**config.mk**
```make
export PLATFORM = asap7
export DESIGN_NAME = uart_rx_err_monitor
export DESIGN_NICKNAME = d
export VERILOG_FILES = /design/src/rtl/uart_rx_err_monitor.sv
export SDC_FILE = /design/constraint.sdc
export NUM_CORES = 1
export LEC_CHECK = 0
export BUFFER_PORTS_ARGS = -buffer_cell BUFx2_ASAP7_75t_R
export CORE_UTILIZATION = 58
export CORNER = BC
export CTS_CLUSTER_SIZE = 24
export DETAILED_ROUTE_END_ITERATION = 10
export GPL_TIMING_DRIVEN = 0
export PLACE_DENSITY = 0.87
export SKIP_CTS_REPAIR_TIMING = 1
export SYNTH_ARGS = -nofsm -noshare
export SYNTH_HDL_FRONTEND = slang
export SYNTH_SLANG_ARGS = --single-unit
```
**constraint.sdc**
```tcl
# times in ps, capacitances in fF
create_clock -name i_clk -period 255 [get_ports i_clk]
set_input_delay 51 -clock i_clk [delete_from_list [all_inputs] [get_ports i_clk]]
set_output_delay 51 -clock i_clk [all_outputs]
set_load 2 [all_outputs]
```
**src/rtl/uart_rx_err_monitor.sv**
```systemverilog
// rtl/uart_rx_err_monitor.sv - UART RX overrun/frame/parity/break error monitor
module uart_rx_err_monitor #(
  parameter int CNT_W      = 8,
  parameter bit OVR_STICKY = 1'b1,
  parameter bit ERR_STICKY = 1'b1
) (
  input  logic             i_clk,
  input  logic             i_rst,
  input  logic             i_rx_done,
  input  logic             i_rx_fifo_full,
  input  logic             i_frame_err,
  input  logic             i_parity_err,
  input  logic             i_break,
  input  logic [3:0]       i_flag_clr,
  input  logic             i_cnt_clr,
  input  logic [3:0]       i_irq_en,
  output logic [3:0]       o_err_flags,
  output logic [CNT_W-1:0] o_cnt_ovr,
  output logic [CNT_W-1:0] o_cnt_frm,
  output logic [CNT_W-1:0] o_cnt_par,
  output logic [CNT_W-1:0] o_cnt_brk,
  output logic             o_drop,
  output logic             o_irq
);

  typedef enum logic [1:0] {
    ST_NORMAL  = 2'd0,
    ST_OVERRUN = 2'd1,
    ST_LATCHED = 2'd2
  } ovr_state_t;

  ovr_state_t       state_q, state_d;
  logic             ovr_evt;
  logic [2:0]       err_evt;   // [0] frame [1] parity [2] break
  logic [2:0]       err_q;
  logic [3:0]       cnt_evt;   // [0] overrun [1] frame [2] parity [3] break
  logic [CNT_W-1:0] cnt_q [4];
  logic             drop_q;

  assign ovr_evt = i_rx_done & i_rx_fifo_full;
  assign err_evt = {i_break, i_parity_err, i_frame_err} & {3{i_rx_done}};
  assign cnt_evt = {err_evt, ovr_evt};

  // Overrun state register
  always_ff @(posedge i_clk) begin
    if (i_rst) state_q <= ST_NORMAL;
    else       state_q <= state_d;
  end

  // Overrun next-state: a fresh overrun beats a software clear while latched
  always_comb begin
    state_d = state_q;
    case (state_q)
      ST_NORMAL:  if (ovr_evt) state_d = ST_OVERRUN;
      ST_OVERRUN: if (!i_rx_fifo_full) state_d = OVR_STICKY ? ST_LATCHED : ST_NORMAL;
      ST_LATCHED: begin
        if (ovr_evt)            state_d = ST_OVERRUN;
        else if (i_flag_clr[0]) state_d = ST_NORMAL;
      end
      default:    state_d = ST_NORMAL;
    endcase
  end

  // Frame/parity/break flags: sticky with set-over-clear, or single-cycle pulses
  always_ff @(posedge i_clk) begin
    if (i_rst)           err_q <= '0;
    else if (ERR_STICKY) err_q <= err_evt | (err_q & ~i_flag_clr[3:1]);
    else                 err_q <= err_evt;
  end

  // Drop pulse: one per byte that arrived with the FIFO full
  always_ff @(posedge i_clk) begin
    if (i_rst) drop_q <= 1'b0;
    else       drop_q <= ovr_evt;
  end

  // Saturating counters; an event coinciding with a clear leaves a count of one
  always_ff @(posedge i_clk) begin
    for (int i = 0; i < 4; i++) begin
      if (i_rst)
        cnt_q[i] <= '0;
      else if (i_cnt_clr)
        cnt_q[i] <= cnt_evt[i] ? CNT_W'(1) : '0;
      else if (cnt_evt[i] && (cnt_q[i] != {CNT_W{1'b1}}))
        cnt_q[i] <= cnt_q[i] + CNT_W'(1);
    end
  end

  assign o_err_flags = {err_q, (state_q != ST_NORMAL)};
  assign o_drop      = drop_q;
  assign o_irq       = |(o_err_flags & i_irq_en);
  assign o_cnt_ovr   = cnt_q[0];
  assign o_cnt_frm   = cnt_q[1];
  assign o_cnt_par   = cnt_q[2];
  assign o_cnt_brk   = cnt_q[3];

endmodule
```
**asap7_excerpts/config.mk**
```make
# From asap7/config.mk (excerpt)
# A value set with ?= is a default, which the design's own settings replace.
export DONT_USE_CELLS          = *x1p*_ASAP7* *xp*_ASAP7*
export DONT_USE_CELLS          += SDF* ICG*
export IO_PLACER_H             ?= M4
export IO_PLACER_V             ?= M5
export PLACE_DENSITY ?= 0.60
export MIN_ROUTING_LAYER       ?= M2
export MIN_CLK_ROUTING_LAYER   ?= M4
export MAX_ROUTING_LAYER       ?= M7
```
**asap7_excerpts/tech.lef**
```lef
# From asap7/lef/asap7_tech_1x_201209.lef (excerpt)
LAYER M2
  TYPE ROUTING ;
  DIRECTION HORIZONTAL ;
  WIDTH 0.018 ;
  PITCH 0.045 0.036 ;
END M2
LAYER M3
  TYPE ROUTING ;
  DIRECTION VERTICAL ;
  PITCH 0.036 ;
  WIDTH 0.018 ;
END M3
LAYER M4
  TYPE ROUTING ;
  DIRECTION HORIZONTAL ;
  PITCH 0.048 ;
  WIDTH 0.024 ;
END M4
LAYER M5
  TYPE ROUTING ;
  DIRECTION VERTICAL ;
  PITCH 0.048 ;
  WIDTH 0.024 ;
END M5
LAYER M6
  TYPE ROUTING ;
  DIRECTION HORIZONTAL ;
  PITCH 0.064 ;
  WIDTH 0.032 ;
END M6
LAYER M7
  TYPE ROUTING ;
  DIRECTION VERTICAL ;
  PITCH 0.064 ;
  WIDTH 0.032 ;
  TYPE ROUTING ;
  DIRECTION VERTICAL ;
END M7
# From asap7/lef/asap7sc7p5t_28_R_1x_220121a.lef (excerpt)
SITE asap7sc7p5t
  CLASS CORE ;
  SIZE 0.054 BY 0.270 ;
END asap7sc7p5t
```
**asap7_excerpts/setRC.tcl**
```tcl
# From asap7/setRC.tcl (excerpt)
# Resistance in kohm and capacitance in fF, per um of wire. Final timing uses extracted values instead.
set_layer_rc -layer M2 -resistance 4.62311E-02 -capacitance 1.84542E-01
set_layer_rc -layer M3 -resistance 3.63251E-02 -capacitance 1.53955E-01
set_layer_rc -layer M4 -resistance 2.03083E-02 -capacitance 1.89434E-01
set_layer_rc -layer M5 -resistance 1.93005E-02 -capacitance 1.71593E-01
set_layer_rc -layer M6 -resistance 1.18619E-02 -capacitance 1.76146E-01
set_layer_rc -layer M7 -resistance 1.25311E-02 -capacitance 1.47030E-01
set_wire_rc -signal -resistance 3.23151E-02 -capacitance 1.73323E-01
set_wire_rc -clock -resistance 5.13971E-02 -capacitance 1.44549E-01
```
**asap7_excerpts/cells.lib**
```liberty
/* Parts of the Liberty data used for synthesis and timing (excerpt, values as in the source).
   Cells: for some kinds of gate, the type with the most total area after synthesis of the first
   run. It also covers part of the worst setup path after synthesis of the first run. Delay tables
   are given for some arcs of that path. Of an arc's conditions, only those that set its delay on
   the path are kept. Further tables are examples, with their first few index points only. Units and
   nominal conditions, the same in each file, are given once. Other cells, attributes and tables are
   omitted. */
/* asap7/lib/NLDM/asap7sc7p5t_INVBUF_RVT_FF_nldm_220122.lib.gz */
library (asap7sc7p5t_INVBUF_RVT_FF_nldm_211120) {
  delay_model : table_lookup;
  capacitive_load_unit (1,ff);
  leakage_power_unit : "1pW";
  time_unit : "1ps";
  voltage_unit : "1V";
  nom_temperature : 0;
  nom_voltage : 0.77;
  operating_conditions (PVT_0P77V_0C) {
    process : 1;
    temperature : 0;
    voltage : 0.77;
  }
  lu_table_template (delay_template_7x7_x1) {
    variable_1 : input_net_transition;
    variable_2 : total_output_net_capacitance;
  }
  cell (BUFx3_ASAP7_75t_R) {
    area : 0.08748;
    pin (Y) {
      direction : output;
      function : "A";
      timing () {
        related_pin : "A";
        timing_sense : positive_unate;
        timing_type : combinational;
        cell_fall (delay_template_7x7_x1) {
          index_1 ("5, 10, 20, 40, 80, 160, 320");
          index_2 ("1.44, 2.88, 5.76, 11.52, 23.04, 46.08, 92.16");
          values ( \
            "12.1753, 13.7857, 16.5021, 21.2998, 30.376, 48.2728, 83.9723", \
            "13.7892, 15.4008, 18.1104, 22.91, 31.9999, 49.9048, 85.5989", \
            "16.8735, 18.4813, 21.196, 26.0084, 35.091, 52.977, 88.6855", \
            "21.4569, 23.1935, 26.0286, 30.9357, 40.0614, 57.9568, 93.6266", \
            "27.9178, 29.7985, 32.795, 37.8172, 47.0131, 64.9496, 100.498", \
            "36.7644, 38.8452, 42.1467, 47.4446, 56.6964, 74.5096, 110.114", \
            "49.6091, 51.953, 55.6697, 61.3955, 71.0156, 88.8578, 124.479" \
          );
        }
      }
    }
    pin (A) {
      direction : input;
      capacitance : 0.693513;
      rise_capacitance : 0.693366;
      fall_capacitance : 0.693513;
    }
  }
  cell (INVx1_ASAP7_75t_R) {
    area : 0.04374;
    leakage_power () {
      value : 32.6162;
    }
    pin (Y) {
      direction : output;
      function : "!A";
    }
    pin (A) {
      direction : input;
      capacitance : 0.683716;
      rise_capacitance : 0.683678;
      fall_capacitance : 0.683716;
    }
  }
}
/* asap7/lib/NLDM/asap7sc7p5t_OA_RVT_FF_nldm_211120.lib.gz */
library (asap7sc7p5t_OA_RVT_FF_nldm_211120) {
  lu_table_template (delay_template_7x7_x1) {
    variable_1 : input_net_transition;
    variable_2 : total_output_net_capacitance;
  }
  cell (OA211x2_ASAP7_75t_R) {
    area : 0.11664;
    leakage_power () {
      value : 109.87;
    }
    pin (Y) {
      direction : output;
      function : "(A1 * B * C) + (A2 * B * C)";
      timing () {
        related_pin : "B";
        timing_sense : positive_unate;
        timing_type : combinational;
        when : "(A1 * A2 * C)";
        cell_fall (delay_template_7x7_x1) {
          index_1 ("5, 10, 20, 40, 80, 160, 320");
          index_2 ("1.44, 2.88, 5.76, 11.52, 23.04, 46.08, 92.16");
          values ( \
            "25.5709, 28.4498, 33.0229, 40.6906, 54.6497, 81.6411, 135.344", \
            "27.1545, 30.0301, 34.6137, 42.2793, 56.2518, 83.2508, 136.919", \
            "30.2822, 33.1619, 37.7473, 45.4664, 59.4371, 86.4662, 140.152", \
            "37.2423, 40.0897, 44.6696, 52.339, 66.1468, 93.1346, 146.809", \
            "48.6831, 51.7503, 56.5542, 64.3494, 78.3568, 105.297, 158.872", \
            "65.2794, 68.6959, 73.9071, 82.1731, 96.3258, 123.216, 176.919", \
            "90.0987, 93.9446, 99.7867, 108.586, 123.282, 150.49, 204.032" \
          );
        }
      }
    }
    pin (A1) {
      direction : input;
      capacitance : 0.541166;
      rise_capacitance : 0.536639;
      fall_capacitance : 0.541166;
    }
    pin (A2) {
      direction : input;
      capacitance : 0.570419;
      rise_capacitance : 0.570067;
      fall_capacitance : 0.570419;
    }
    pin (B) {
      direction : input;
      capacitance : 0.437017;
      rise_capacitance : 0.437017;
      fall_capacitance : 0.430291;
    }
    pin (C) {
      direction : input;
      capacitance : 0.447261;
      rise_capacitance : 0.447261;
      fall_capacitance : 0.439142;
    }
  }
}
/* asap7/lib/NLDM/asap7sc7p5t_SIMPLE_RVT_FF_nldm_211120.lib.gz */
library (asap7sc7p5t_SIMPLE_RVT_FF_nldm_250407) {
  lu_table_template (delay_template_7x7) {
    variable_1 : input_net_transition;
    variable_2 : total_output_net_capacitance;
  }
  cell (OR2x2_ASAP7_75t_R) {
    area : 0.08748;
    pin (Y) {
      direction : output;
      function : "(A) + (B)";
      timing () {
        related_pin : "B";
        timing_sense : positive_unate;
        timing_type : combinational;
        cell_fall (delay_template_7x7) {
          index_1 ("5, 10, 20, 40, 80, 160, 320");
          index_2 ("1.44, 2.88, 5.76, 11.52, 23.04, 46.08, 92.16");
          values ( \
            "16.225, 18.6723, 22.7741, 29.9902, 43.6245, 70.4818, 124.008", \
            "17.7157, 20.1673, 24.2669, 31.485, 45.1278, 71.9987, 125.53", \
            "20.7449, 23.1828, 27.2918, 34.5244, 48.1613, 75.0262, 128.562", \
            "25.3558, 27.8826, 32.067, 39.4018, 53.0628, 79.912, 133.431", \
            "31.7211, 34.3749, 38.662, 46.0449, 59.873, 86.7579, 140.292", \
            "40.5492, 43.4688, 47.965, 55.4839, 69.2089, 96.2105, 149.902", \
            "53.1257, 56.3535, 61.3534, 69.1992, 83.0302, 109.82, 163.451" \
          );
        }
      }
    }
    pin (A) {
      direction : input;
      capacitance : 0.574119;
      rise_capacitance : 0.561511;
      fall_capacitance : 0.574119;
    }
    pin (B) {
      direction : input;
      capacitance : 0.572042;
      rise_capacitance : 0.572042;
      fall_capacitance : 0.571471;
    }
  }
  cell (OR3x1_ASAP7_75t_R) {
    area : 0.08748;
    cell_leakage_power : 72.8067;
    leakage_power () {
      value : 72.8067;
    }
    pin (Y) {
      direction : output;
      function : "(A) + (B) + (C)";
    }
    pin (A) {
      direction : input;
      capacitance : 0.653695;
      rise_capacitance : 0.653695;
      fall_capacitance : 0.652467;
    }
    pin (B) {
      direction : input;
      capacitance : 0.613187;
      rise_capacitance : 0.60146;
      fall_capacitance : 0.613187;
    }
    pin (C) {
      direction : input;
      capacitance : 0.646268;
      rise_capacitance : 0.633163;
      fall_capacitance : 0.646268;
    }
  }
}
/* asap7/lib/NLDM/asap7sc7p5t_SEQ_RVT_FF_nldm_220123.lib */
library (asap7sc7p5t_SEQ_RVT_FF_nldm_220123) {
  power_lut_template (passive_power_template_7x1) {
    variable_1 : input_transition_time;
  }
  cell (DFFHQNx1_ASAP7_75t_R) {
    area : 0.2916;
    leakage_power () {
      value : 150.698;
    }
    pin (QN) {
      direction : output;
      function : "IQN";
    }
    pin (CLK) {
      direction : input;
      capacitance : 0.52201;
      rise_capacitance : 0.517449;
      fall_capacitance : 0.52201;
      internal_power () {
        when : "(!D * !QN)";
        fall_power (passive_power_template_7x1) {
          index_1 ("5, 10");
          values ( \
            "0.729938, 0.724046" \
          );
        }
      }
    }
    pin (D) {
      direction : input;
      capacitance : 0.62135;
      rise_capacitance : 0.62135;
      fall_capacitance : 0.619256;
    }
    ff (IQN,IQNN) {
      clocked_on : "CLK";
      next_state : "!D";
    }
  }
}
```
The excerpt's cells in the synthesized netlist of the first run
{"lib_cell": "DFFHQNx1", "count": 38, "total_area_um2": 11.081}
{"lib_cell": "OA211x2", "count": 16, "total_area_um2": 1.866}
{"lib_cell": "INVx1", "count": 41, "total_area_um2": 1.793}
{"lib_cell": "OR3x1", "count": 18, "total_area_um2": 1.575}
{"lib_cell": "OR2x2", "count": 7, "total_area_um2": 0.612}
{"lib_cell": "BUFx3", "count": 3, "total_area_um2": 0.262}
{"lib_cell": "types not in the excerpt (21)", "count": 105, "total_area_um2": 11.241}
{"lib_cell": "total", "count": 228, "total_area_um2": 28.431}

Cell delays on the worst setup path before layout of the first run
Ideal clock, no wire load.
{"block": "synth_launch", "kind": "input port to flip-flop", "input_arrival_ps": 51.0}
{"lib_cell": "BUFx3", "arc": "A -> Y", "edge_in_out": "fall -> fall", "input_slew_ps": 0.0, "output_load_fF": 6.98, "cell_delay_ps": 15.9}
{"lib_cell": "AND2x2", "arc": "A -> Y", "edge_in_out": "fall -> fall", "input_slew_ps": 14.7, "output_load_fF": 3.65, "cell_delay_ps": 21.3}
{"lib_cell": "OA211x2", "arc": "B -> Y", "edge_in_out": "fall -> fall", "input_slew_ps": 12.6, "output_load_fF": 2.18, "cell_delay_ps": 29.4}
{"lib_cell": "OR2x2", "arc": "B -> Y", "edge_in_out": "fall -> fall", "input_slew_ps": 13.1, "output_load_fF": 0.43, "cell_delay_ps": 17.0}
{"lib_cell": "OA211x2", "arc": "B -> Y", "edge_in_out": "fall -> fall", "input_slew_ps": 5.7, "output_load_fF": 0.62, "cell_delay_ps": 24.1}
{"block": "synth_capture", "arrival_ps": 158.8, "required_time_ps": 244.9, "path_slack_ps": 86.1}

==> out/results.ini, run 1 <==
[run_status]
outcome = finished, final reports clean

[clocking]
htreeDepth = 2
cts_tree = built
clk_pin_slew_ps = 25
clk_latency_ps = 38
numClockSinks = 38
clk_path_buf_depth = 2
clockRootBuffer = BUFx2
numCtsBuffers = 5

[logic_synthesis]
synth_area_leaders = DFFHQNx1 39%, OA211x2 6.6%, INVx1 6.3%, OR3x1 5.5%, NAND2x1 4.0%
synthSimpleGateAreaFrac = 0.2969
synth_compound_area_frac = 0.1979
synth_area_per_cell_um2 = 0.1247
yosys_warnings = 1
synth.largest_area_cell = DFFHQNx1
synth.distinct_cells = 27
synth-seq-area-share = 0.3897
ys_seq_elements = 38
synth_top_area_frac = 0.3897
postSynthCellCount = 228
synthArstFlopShare = 0
synthesis.area_um2 = 28.43
synthAdderAreaFrac = 0
synth.most_common_cell = INVx1
synth_ff_type = DFFHQNx1
synth_comb_area_leader = simple AND/OR/NAND/NOR gates
syn_nets = 244
yosys-top-cells-count = 41 x INVx1, 38 x DFFHQNx1, 18 x OR3x1
post_synth_xor_area_fraction = 0.02256

[power]
p_leak_nw = 21.27
powerDensity_nw_per_um2 = 11250
max-vdd-ir-drop_mv = 3.113

[placed_design]
portBuffers = 52
gp_congestion = 0.5460
dp_hpwl_um = 416.9
placed_cells = 330
post-place-ws_ps = 78.75
dpl_cell_area_um2 = 33.68

[sta]
period_share = 0.8145
slew_violations = 0
finalSetupViolations = 0
fin_crit_ps = 207.7
worst_hold_slack_ps = 19.89
tns_ps = 0
worst_slew_pin_slew_ps = 49.88
finalHoldViolCount = 0
grt_setup_unrepaired = no
final.setup.worst_slack_ps = 47.31
relSlewSlack = 0.8441
max_freq_ghz = 4.815
clock_skew_ps = 2.854

[route]
dr.pass1.iters = 4
vias_per_cell = 6.402
initialDrtViolationCount = 16
route.m3.wl_um = 262
avgRoutedWirePerCell_um = 1.565
vias = 2164
postRouteAntennaNets = 0
drc_errors = 0
m4_length_um = 57
wl_m2_um = 180
wl_um = 529

[global_routing]
grt_usage = 0.08462
grt_overflow = 0
grt_max_degree = 12
grt_pass1_wl_um = 873
grt_pass1_vias = 2116

[floorplanning]
dieArea_um2 = 81.02
dieWidth_um = 9.001
ioPinCount = 54
fp.coreArea_um2 = 47.02
start_util = 0.6047
rows = 25
die_y_um = 9.001

[flow_run]
cap_violations = 0

[critical_path]
required_ps = 204
critPathKind = reg2out
crit_arrival_ps = 157
worstPathCellList = INVx1 > AO222x2 > AO21x1 > BUFx2
cp_max_fo = 2
critPathCaptureType = primary output
reg2reg_depth = 4
critical-path-max-stage-delay_ps = 45
crit_slowest_cell = DFFHQNx1
start_kind = flop

[min_path]
hold_depth = 2
hp-class = in2reg

[layout]
design_area_um2 = 34.26
drive_gt1_frac = 0.4097
fillerInstances = 272
instances_no_fill = 338
fin_nets = 303
insertedDiodeCount = 0
area.sequential_um2 = 11.08
syn_to_final_growth_pct = 20.51
multi_input_area_um2 = 14.71

[per-stage QoR]
step           total power (W)    util
2_1_floorplan        0.0002680       -
3_3_place_gp         0.0002823  0.7163
3_5_place_dp         0.0002828  0.7163
4_1_cts              0.0003865  0.7287
5_1_grt              0.0003956  0.7287
6_report             0.0003854  0.7287
[worst max-delay path: cells and delay by family (launching register included)]
family,cells,cell delay [ps]
DFF,1,45
AOI/OAI and AO/OA,2,48
buffers and inverters,2,26
[flip-flops by register name, summed over array words and instances, names as in the netlist]
register	flops
cnt_q	32
err_q	3
state_q	2
o_drop	1
[cells in the final DEF (no fill, tap or decap), types with 2 or more instances in the layout]
cell type / Yosys / routed
NOR2x1: 10 / 10
AO21x1: 10 / 10
NOR3x1: 6 / 6
AND3x1: 11 / 11
AOI21x1: 5 / 5
OAI21x1: 5 / 5
OR4x1: 6 / 6
NAND2x1: 13 / 13
OR2x2: 7 / 7
OA211x2: 16 / 16
OR3x1: 18 / 18
AND2x2: 10 / 10
BUFx3: 3 / 3
BUFx6f: 2 / 2
OA21x2: 7 / 7
XNOR2x2: 4 / 4
OR5x1: 5 / 5
INVx1: 41 / 41
DFFHQNx1: 38 / 38
BUFx2: 4 / 63
[worst paths after layout]
path / from / end / slack [ps]
setup / recovery: err_q[0] / o_irq / 47
hold / removal: i_rst / state_q[1] / 20
setup reg to reg: cnt_q[2][1] / cnt_q[2][5] / 82
hold reg to reg: cnt_q[2][7] / cnt_q[2][7] / 39
[per-layer routing]
layer,up-vias,track usage,share of wire
M1,888,-,-
M2,1105,0.1695,0.34
M3,137,0.1754,0.50
M4,34,0.03906,0.11
M5,0,0.02835,0.053
M6,0,0,0
M7,-,0,0
[power by group]
part / leakage (nW) / internal, W / total [W] / switching (W)
logic: 14.7 / 0.0000201 / 0.0000433 / 0.0000232
clock network: 0.353 / 0.0000386 / 0.000112 / 0.0000732
registers: 6.25 / 0.000227 / 0.000230 / 0.00000352
total: 21.3 / 0.000285 / 0.000385 / 0.0000999
[cell families after synthesis]
kind of cell | Yosys count
AOI/OAI and AO/OA | 48
xor gates and xnor gates | 4
DFF | 38
buffers and inverters | 50
and+or+nand+nor | 88
[cell type report]
cell class,count,share of cell area
inverters,41,0.05234
clock buffers,7,0.01489
well taps,50,0.04255
clock inverters,1,0.002128
multi-input cells,140,0.4294
plain buffers,9,0.02468
flip-flops and latches,38,0.3234
repair buffers,52,0.1106
Note: power is estimated with default switching activity, not from simulation.
==> inputs of run 2 (changes only) <==
--- a/config.mk
+++ b/config.mk
@@ -6,12 +6,12 @@
 export NUM_CORES = 1
 export LEC_CHECK = 0
 export BUFFER_PORTS_ARGS = -buffer_cell BUFx2_ASAP7_75t_R
-export CORE_UTILIZATION = 58
+export CORE_UTILIZATION = 54
 export CORNER = BC
 export CTS_CLUSTER_SIZE = 24
 export DETAILED_ROUTE_END_ITERATION = 10
 export GPL_TIMING_DRIVEN = 0
-export PLACE_DENSITY = 0.87
+export PLACE_DENSITY = 0.82
 export SKIP_CTS_REPAIR_TIMING = 1
 export SYNTH_ARGS = -nofsm -noshare
 export SYNTH_HDL_FRONTEND = slang
==> constraint.sdc (replaced) <==
# times in ps, capacitances in fF
create_clock -name i_clk -period 200 [get_ports i_clk]
set_input_delay 40 -clock i_clk [delete_from_list [all_inputs] [get_ports i_clk]]
set_output_delay 40 -clock i_clk [all_outputs]
set_load 2 [all_outputs]
==> out/results.ini, run 2 (synthesis results as in run 1) <==
[run_status]
outcome = finished, final reports clean

[layout]
largest_reg_flops = 32
area.sequential_um2 = 11.08
final_cell_mix = 60 x BUFx2, 41 x INVx1, 38 x DFFHQNx1
fillerInstances = 295
multi_input_area_um2 = 14.71
final_common_cell = BUFx2
max_flop_register = cnt_q
insertedDiodeCount = 0
drive_gt1_frac = 0.4097
fin_nets = 305
largestRegisters = cnt_q (32), err_q (3), state_q (2)
syn_to_final_growth_pct = 21.03

[sta]
finalHoldViolCount = 0
period_share = 0.9676
final.setup.worst_slack_ps = 6.488
slew_violations = 0
relSlewSlack = 0.8440
worst_slew_pin_slew_ps = 49.91
grt_setup_unrepaired = no
tns_ps = 0
finalSetupViolations = 0
clock_skew_ps = 3.776
fin_crit_ps = 193.5
max_freq_ghz = 5.168

[critical_path]
crit_arrival_ps = 154
critical-path-max-stage-delay_ps = 43
start_kind = flop
crit_slowest_cell = DFFHQNx1
required_ps = 160
critPathKind = reg2out
reg2reg_depth = 5
r2r_slack_ps = 29
r2r-end = cnt_q[3][2]
crit-reg2reg-launch = cnt_q[3][0]
critPathCaptureType = primary output
worstPathCellList = INVx1 > AO222x2 > AO21x1 > BUFx3
cp_max_fo = 2

[clocking]
clk_pin_slew_ps = 25
clockRootBuffer = BUFx2
numClockSinks = 38
numCtsBuffers = 5
clk_latency_ps = 39
clk_path_buf_depth = 2
cts_tree = built
htreeDepth = 2

[route]
drc_errors = 0
initialDrtViolationCount = 39
vias = 2153
vias_per_cell = 6.332
postRouteAntennaNets = 0
avgRoutedWirePerCell_um = 1.559
dr.pass1.iters = 4
wl_um = 530

[global_routing]
grt_pass1_vias = 2044
grt_overflow = 0
grt_max_degree = 11
grt_pass1_wl_um = 858
grt_usage = 0.07695

[power]
p_leak_nw = 21.47
max-vdd-ir-drop_mv = 3.436
powerDensity_nw_per_um2 = 14150

[min_path]
min_from = i_rst
holdPathEnd = state_q[1]
hp-class = in2reg
hold_depth = 2

[floorplanning]
start_util = 0.5639
fp.coreArea_um2 = 50.42
die_y_um = 9.256
rows = 26
dieArea_um2 = 85.67
ioPinCount = 54
dieWidth_um = 9.256

[placed_design]
gp_congestion = 0.5514
post-place-ws_ps = 26.92
dp_hpwl_um = 408.6
portBuffers = 52

[flow_run]
cap_violations = 0

==> run 2: routing by layer <==
metal	vias to the layer above	wire (um)	GRT usage
M6	0	0	0
M4	38	49	0.03399
M3	130	243	0.1477
M7	-	0	0
M1	890	-	-
M2	1095	207	0.1630
M5	0	30	0.03205
==> run 2: how the worst max path moves through the flow <==
stage	startpoint	to	slack, ps	cells past startpoint
global route	err_q[2]	o_irq	0.6	4
detailed placement	cnt_q[2][1]	cnt_q[2][5]	27	4
global placement	cnt_q[2][1]	cnt_q[2][5]	27	4
floorplan	cnt_q[2][4]	cnt_q[2][1]	34	4
CTS	err_q[1]	o_irq	2	4
finish	err_q[0]	o_irq	6	4
==> run 2: critical path, delay by kind of cell (launching register included) <==
kind	cells	cell delay [ps]
AO/OA/AOI/OAI	2	48
flip-flops	1	43
buffers and inverters	2	24
==> run 2: stage by stage <==
| stage | std cells | hold slack, ps | area [um^2] | utilization | power (W) |
|---|---|---|---|---|---|
| after floorplan | 228 | 34.73 | 28.43 | - | 0.0003417 |
| after CTS | 338 | 7.724 | 34.22 | 0.6787 | 0.0004869 |
| after global routing | 340 | 7.066 | 34.41 | 0.6825 | 0.0004980 |
| final | 340 | 9.227 | 34.41 | 0.6825 | 0.0004868 |
| after detailed placement | 332 | 38.46 | 33.74 | 0.6692 | 0.0003605 |
| after global placement | 332 | 38.22 | 33.74 | 0.6692 | 0.0003602 |
==> run 2: area by class of cell <==
class | instances | share of cell area
sequential | 38 | 0.3220
clock buffer | 6 | 0.01398
tap | 52 | 0.04407
timing repair buffer | 54 | 0.1157
multi-input combinational | 140 | 0.4275
inverter | 41 | 0.05212
buffer | 9 | 0.02458
==> run 2: report_power, final <==
| group | internal [W] | switching [W] | total [W] |
|---|---|---|---|
| logic | 0.0000269 | 0.0000299 | 0.0000568 |
| clock network | 0.0000460 | 0.0000904 | 0.000136 |
| registers | 0.000289 | 0.00000440 | 0.000294 |
| total | 0.000362 | 0.000125 | 0.000487 |
==> inputs of run 3 (changes only) <==
--- a/config.mk
+++ b/config.mk
@@ -5,8 +5,9 @@
 export SDC_FILE = /design/constraint.sdc
 export NUM_CORES = 1
 export LEC_CHECK = 0
+export ABC_AREA = 1
 export BUFFER_PORTS_ARGS = -buffer_cell BUFx2_ASAP7_75t_R
-export CORE_UTILIZATION = 54
+export CORE_UTILIZATION = 55
 export CORNER = BC
 export CTS_CLUSTER_SIZE = 24
 export DETAILED_ROUTE_END_ITERATION = 10
==> out/results.ini, run 3 <==
[clocking]
clk_pin_slew_ps = 24
clk_latency_ps = 38
clockRootBuffer = BUFx2
numClockSinks = 38
clk_path_buf_depth = 2
cts_tree = built
numCtsBuffers = 5
htreeDepth = 2

[sta]
grt_setup_unrepaired = no
relSlewSlack = 0.8350
slew_violations = 0
worst_slew_pin_slew_ps = 52.81
max_freq_ghz = 5.205
tns_ps = 0
final.setup.worst_slack_ps = 7.862
fin_crit_ps = 192.1
finalHoldViolCount = 0
finalSetupViolations = 0
period_share = 0.9607
worst_hold_slack_ps = 13.54
clock_skew_ps = 2.986

[layout]
drive_gt1_frac = 0.3671
fin_nets = 332
max_flop_register = cnt_q
syn_to_final_growth_pct = 19.04
post-route-util = 0.6847
largestRegisters = cnt_q (32), err_q (3), state_q (2)
insertedDiodeCount = 0
largest_reg_flops = 32
design_area_um2 = 37.73
final_cell_mix = 61 x BUFx2, 46 x INVx1, 38 x DFFHQNx1
final_common_cell = BUFx2

[critical_path]
crit_arrival_ps = 152
cp_max_fo = 3
required_ps = 160
critPathKind = reg2out
critical_path.top_delay_family = simple AND/OR/NAND/NOR gates
path_buf_inv = 1
crit_slowest_cell = DFFHQNx1
worstPathCellList = NAND2x1 > AND2x2 > OR4x1 > BUFx2
start_kind = flop
critPathCaptureType = primary output
critical-path-max-stage-delay_ps = 46

[logic_synthesis]
synth_area_leaders = DFFHQNx1 35%, OAI21x1 11%, NAND2x1 8.0%, NOR2x1 6.9%, XOR2x2 6.6%
yosys_warnings = 1
syn_nets = 271
synth_ff_type = DFFHQNx1
synthesis.area_um2 = 31.70
synth-seq-area-share = 0.3496
synthArstFlopShare = 0
synth_area_per_cell_um2 = 0.1243
synth.largest_area_cell = DFFHQNx1
synth.most_common_cell = INVx1
synth.distinct_cells = 25
yosys-top-cells-count = 46 x INVx1, 38 x DFFHQNx1, 29 x NAND2x1, 29 x OAI21x1, 25 x NOR2x1
synth_top_area_frac = 0.3496
ys_seq_elements = 38
postSynthCellCount = 255

[placed_design]
gp_congestion = 0.5120
dpl_cell_area_um2 = 37.14
portBuffers = 53
post-place-ws_ps = 11.12
dp_hpwl_um = 400.1

[route]
avgRoutedWirePerCell_um = 1.297
initialDrtViolationCount = 10
vias = 2049
vias_per_cell = 5.538
postRouteAntennaNets = 0
wl_um = 480
drc_errors = 0
dr.pass1.iters = 3

[power]
max-vdd-ir-drop_mv = 2.810
powerDensity_nw_per_um2 = 13120
p_leak_nw = 23.11

[run_status]
outcome = finished, final reports clean

[flow_run]
cap_violations = 0

[floorplanning]
die_y_um = 9.591
fp.coreArea_um2 = 55.11
dieWidth_um = 9.591
ioPinCount = 54
start_util = 0.5751
rows = 27
dieArea_um2 = 91.99

[global_routing]
grt_pass1_wl_um = 815
grt_usage = 0.06990
grt_pass1_vias = 2062
grt_max_degree = 11
grt_overflow = 0

[min_path]
hp-class = in2reg

==> run 3: cell families (layout without fill, tap and decap cells) <==
| group | after synthesis | in the layout | synth area share |
|---|---|---|---|
| buf+inv | 55 | 116 | 0.08832 |
| simple gates | 92 | 92 | 0.2953 |
| xor+xnor | 13 | 13 | 0.06578 |
| compound gates | 57 | 57 | 0.2010 |
| flops | 38 | 38 | 0.3496 |
==> run 3: report_power, final <==
part	switching [W]	total, W	internal [W]
clock	0.0000892	0.000136	0.0000466
combinational	0.0000339	0.0000631	0.0000292
sequential	0.00000624	0.000296	0.000290
total	0.000129	0.000495	0.000366
==> run 3: area by class of cell <==
| cell class | count | area [um^2] |
|---|---|---|
| multi-input cells | 162 | 17.82 |
| fillers | 334 | 17.38 |
| flip-flops and latches | 38 | 11.08 |
| repair buffers | 54 | 3.951 |
| inverters | 52 | 2.377 |
| well taps | 54 | 1.575 |
| clock buffers | 7 | 0.5103 |
| plain buffers | 3 | 0.4228 |
==> run 3: routing by layer <==
layer / vias up / wire length (um) / track usage
M1: 905 / - / -
M7: - / 0 / 0
M3: 84 / 211 / 0.1330
M5: 0 / 30 / 0.03192
M4: 30 / 55 / 0.03741
M6: 0 / 0 / 0
M2: 1030 / 182 / 0.1417
==> run 3: metrics by stage <==
step | power, W | instances
after floorplan | 0.0003528 | 255
after global placement | 0.0003708 | 362
after detailed placement | 0.0003714 | 362
after CTS | 0.0004984 | 369
after global routing | 0.0005086 | 370
final | 0.0004952 | 370
==> run 3: worst paths after layout <==
path | start | endpoint | slack, ps | cells past startpoint
worst min-delay path | i_rx_fifo_full | state_q[0] | 14 | 2
worst max register to register | cnt_q[1][0] | cnt_q[1][2] | 18 | 7
worst min register to register | cnt_q[2][7] | cnt_q[2][7] | 37 | 1
worst max-delay path | state_q[0] | o_irq | 8 | 4
==> run 3: worst reg2reg max path: cells and delay by family (launching register included) <==
kind / cells / stage delay [ps]
compound gates: 2 / 38
buf+inv: 1 / 12
flops: 1 / 59
simple gates: 4 / 73
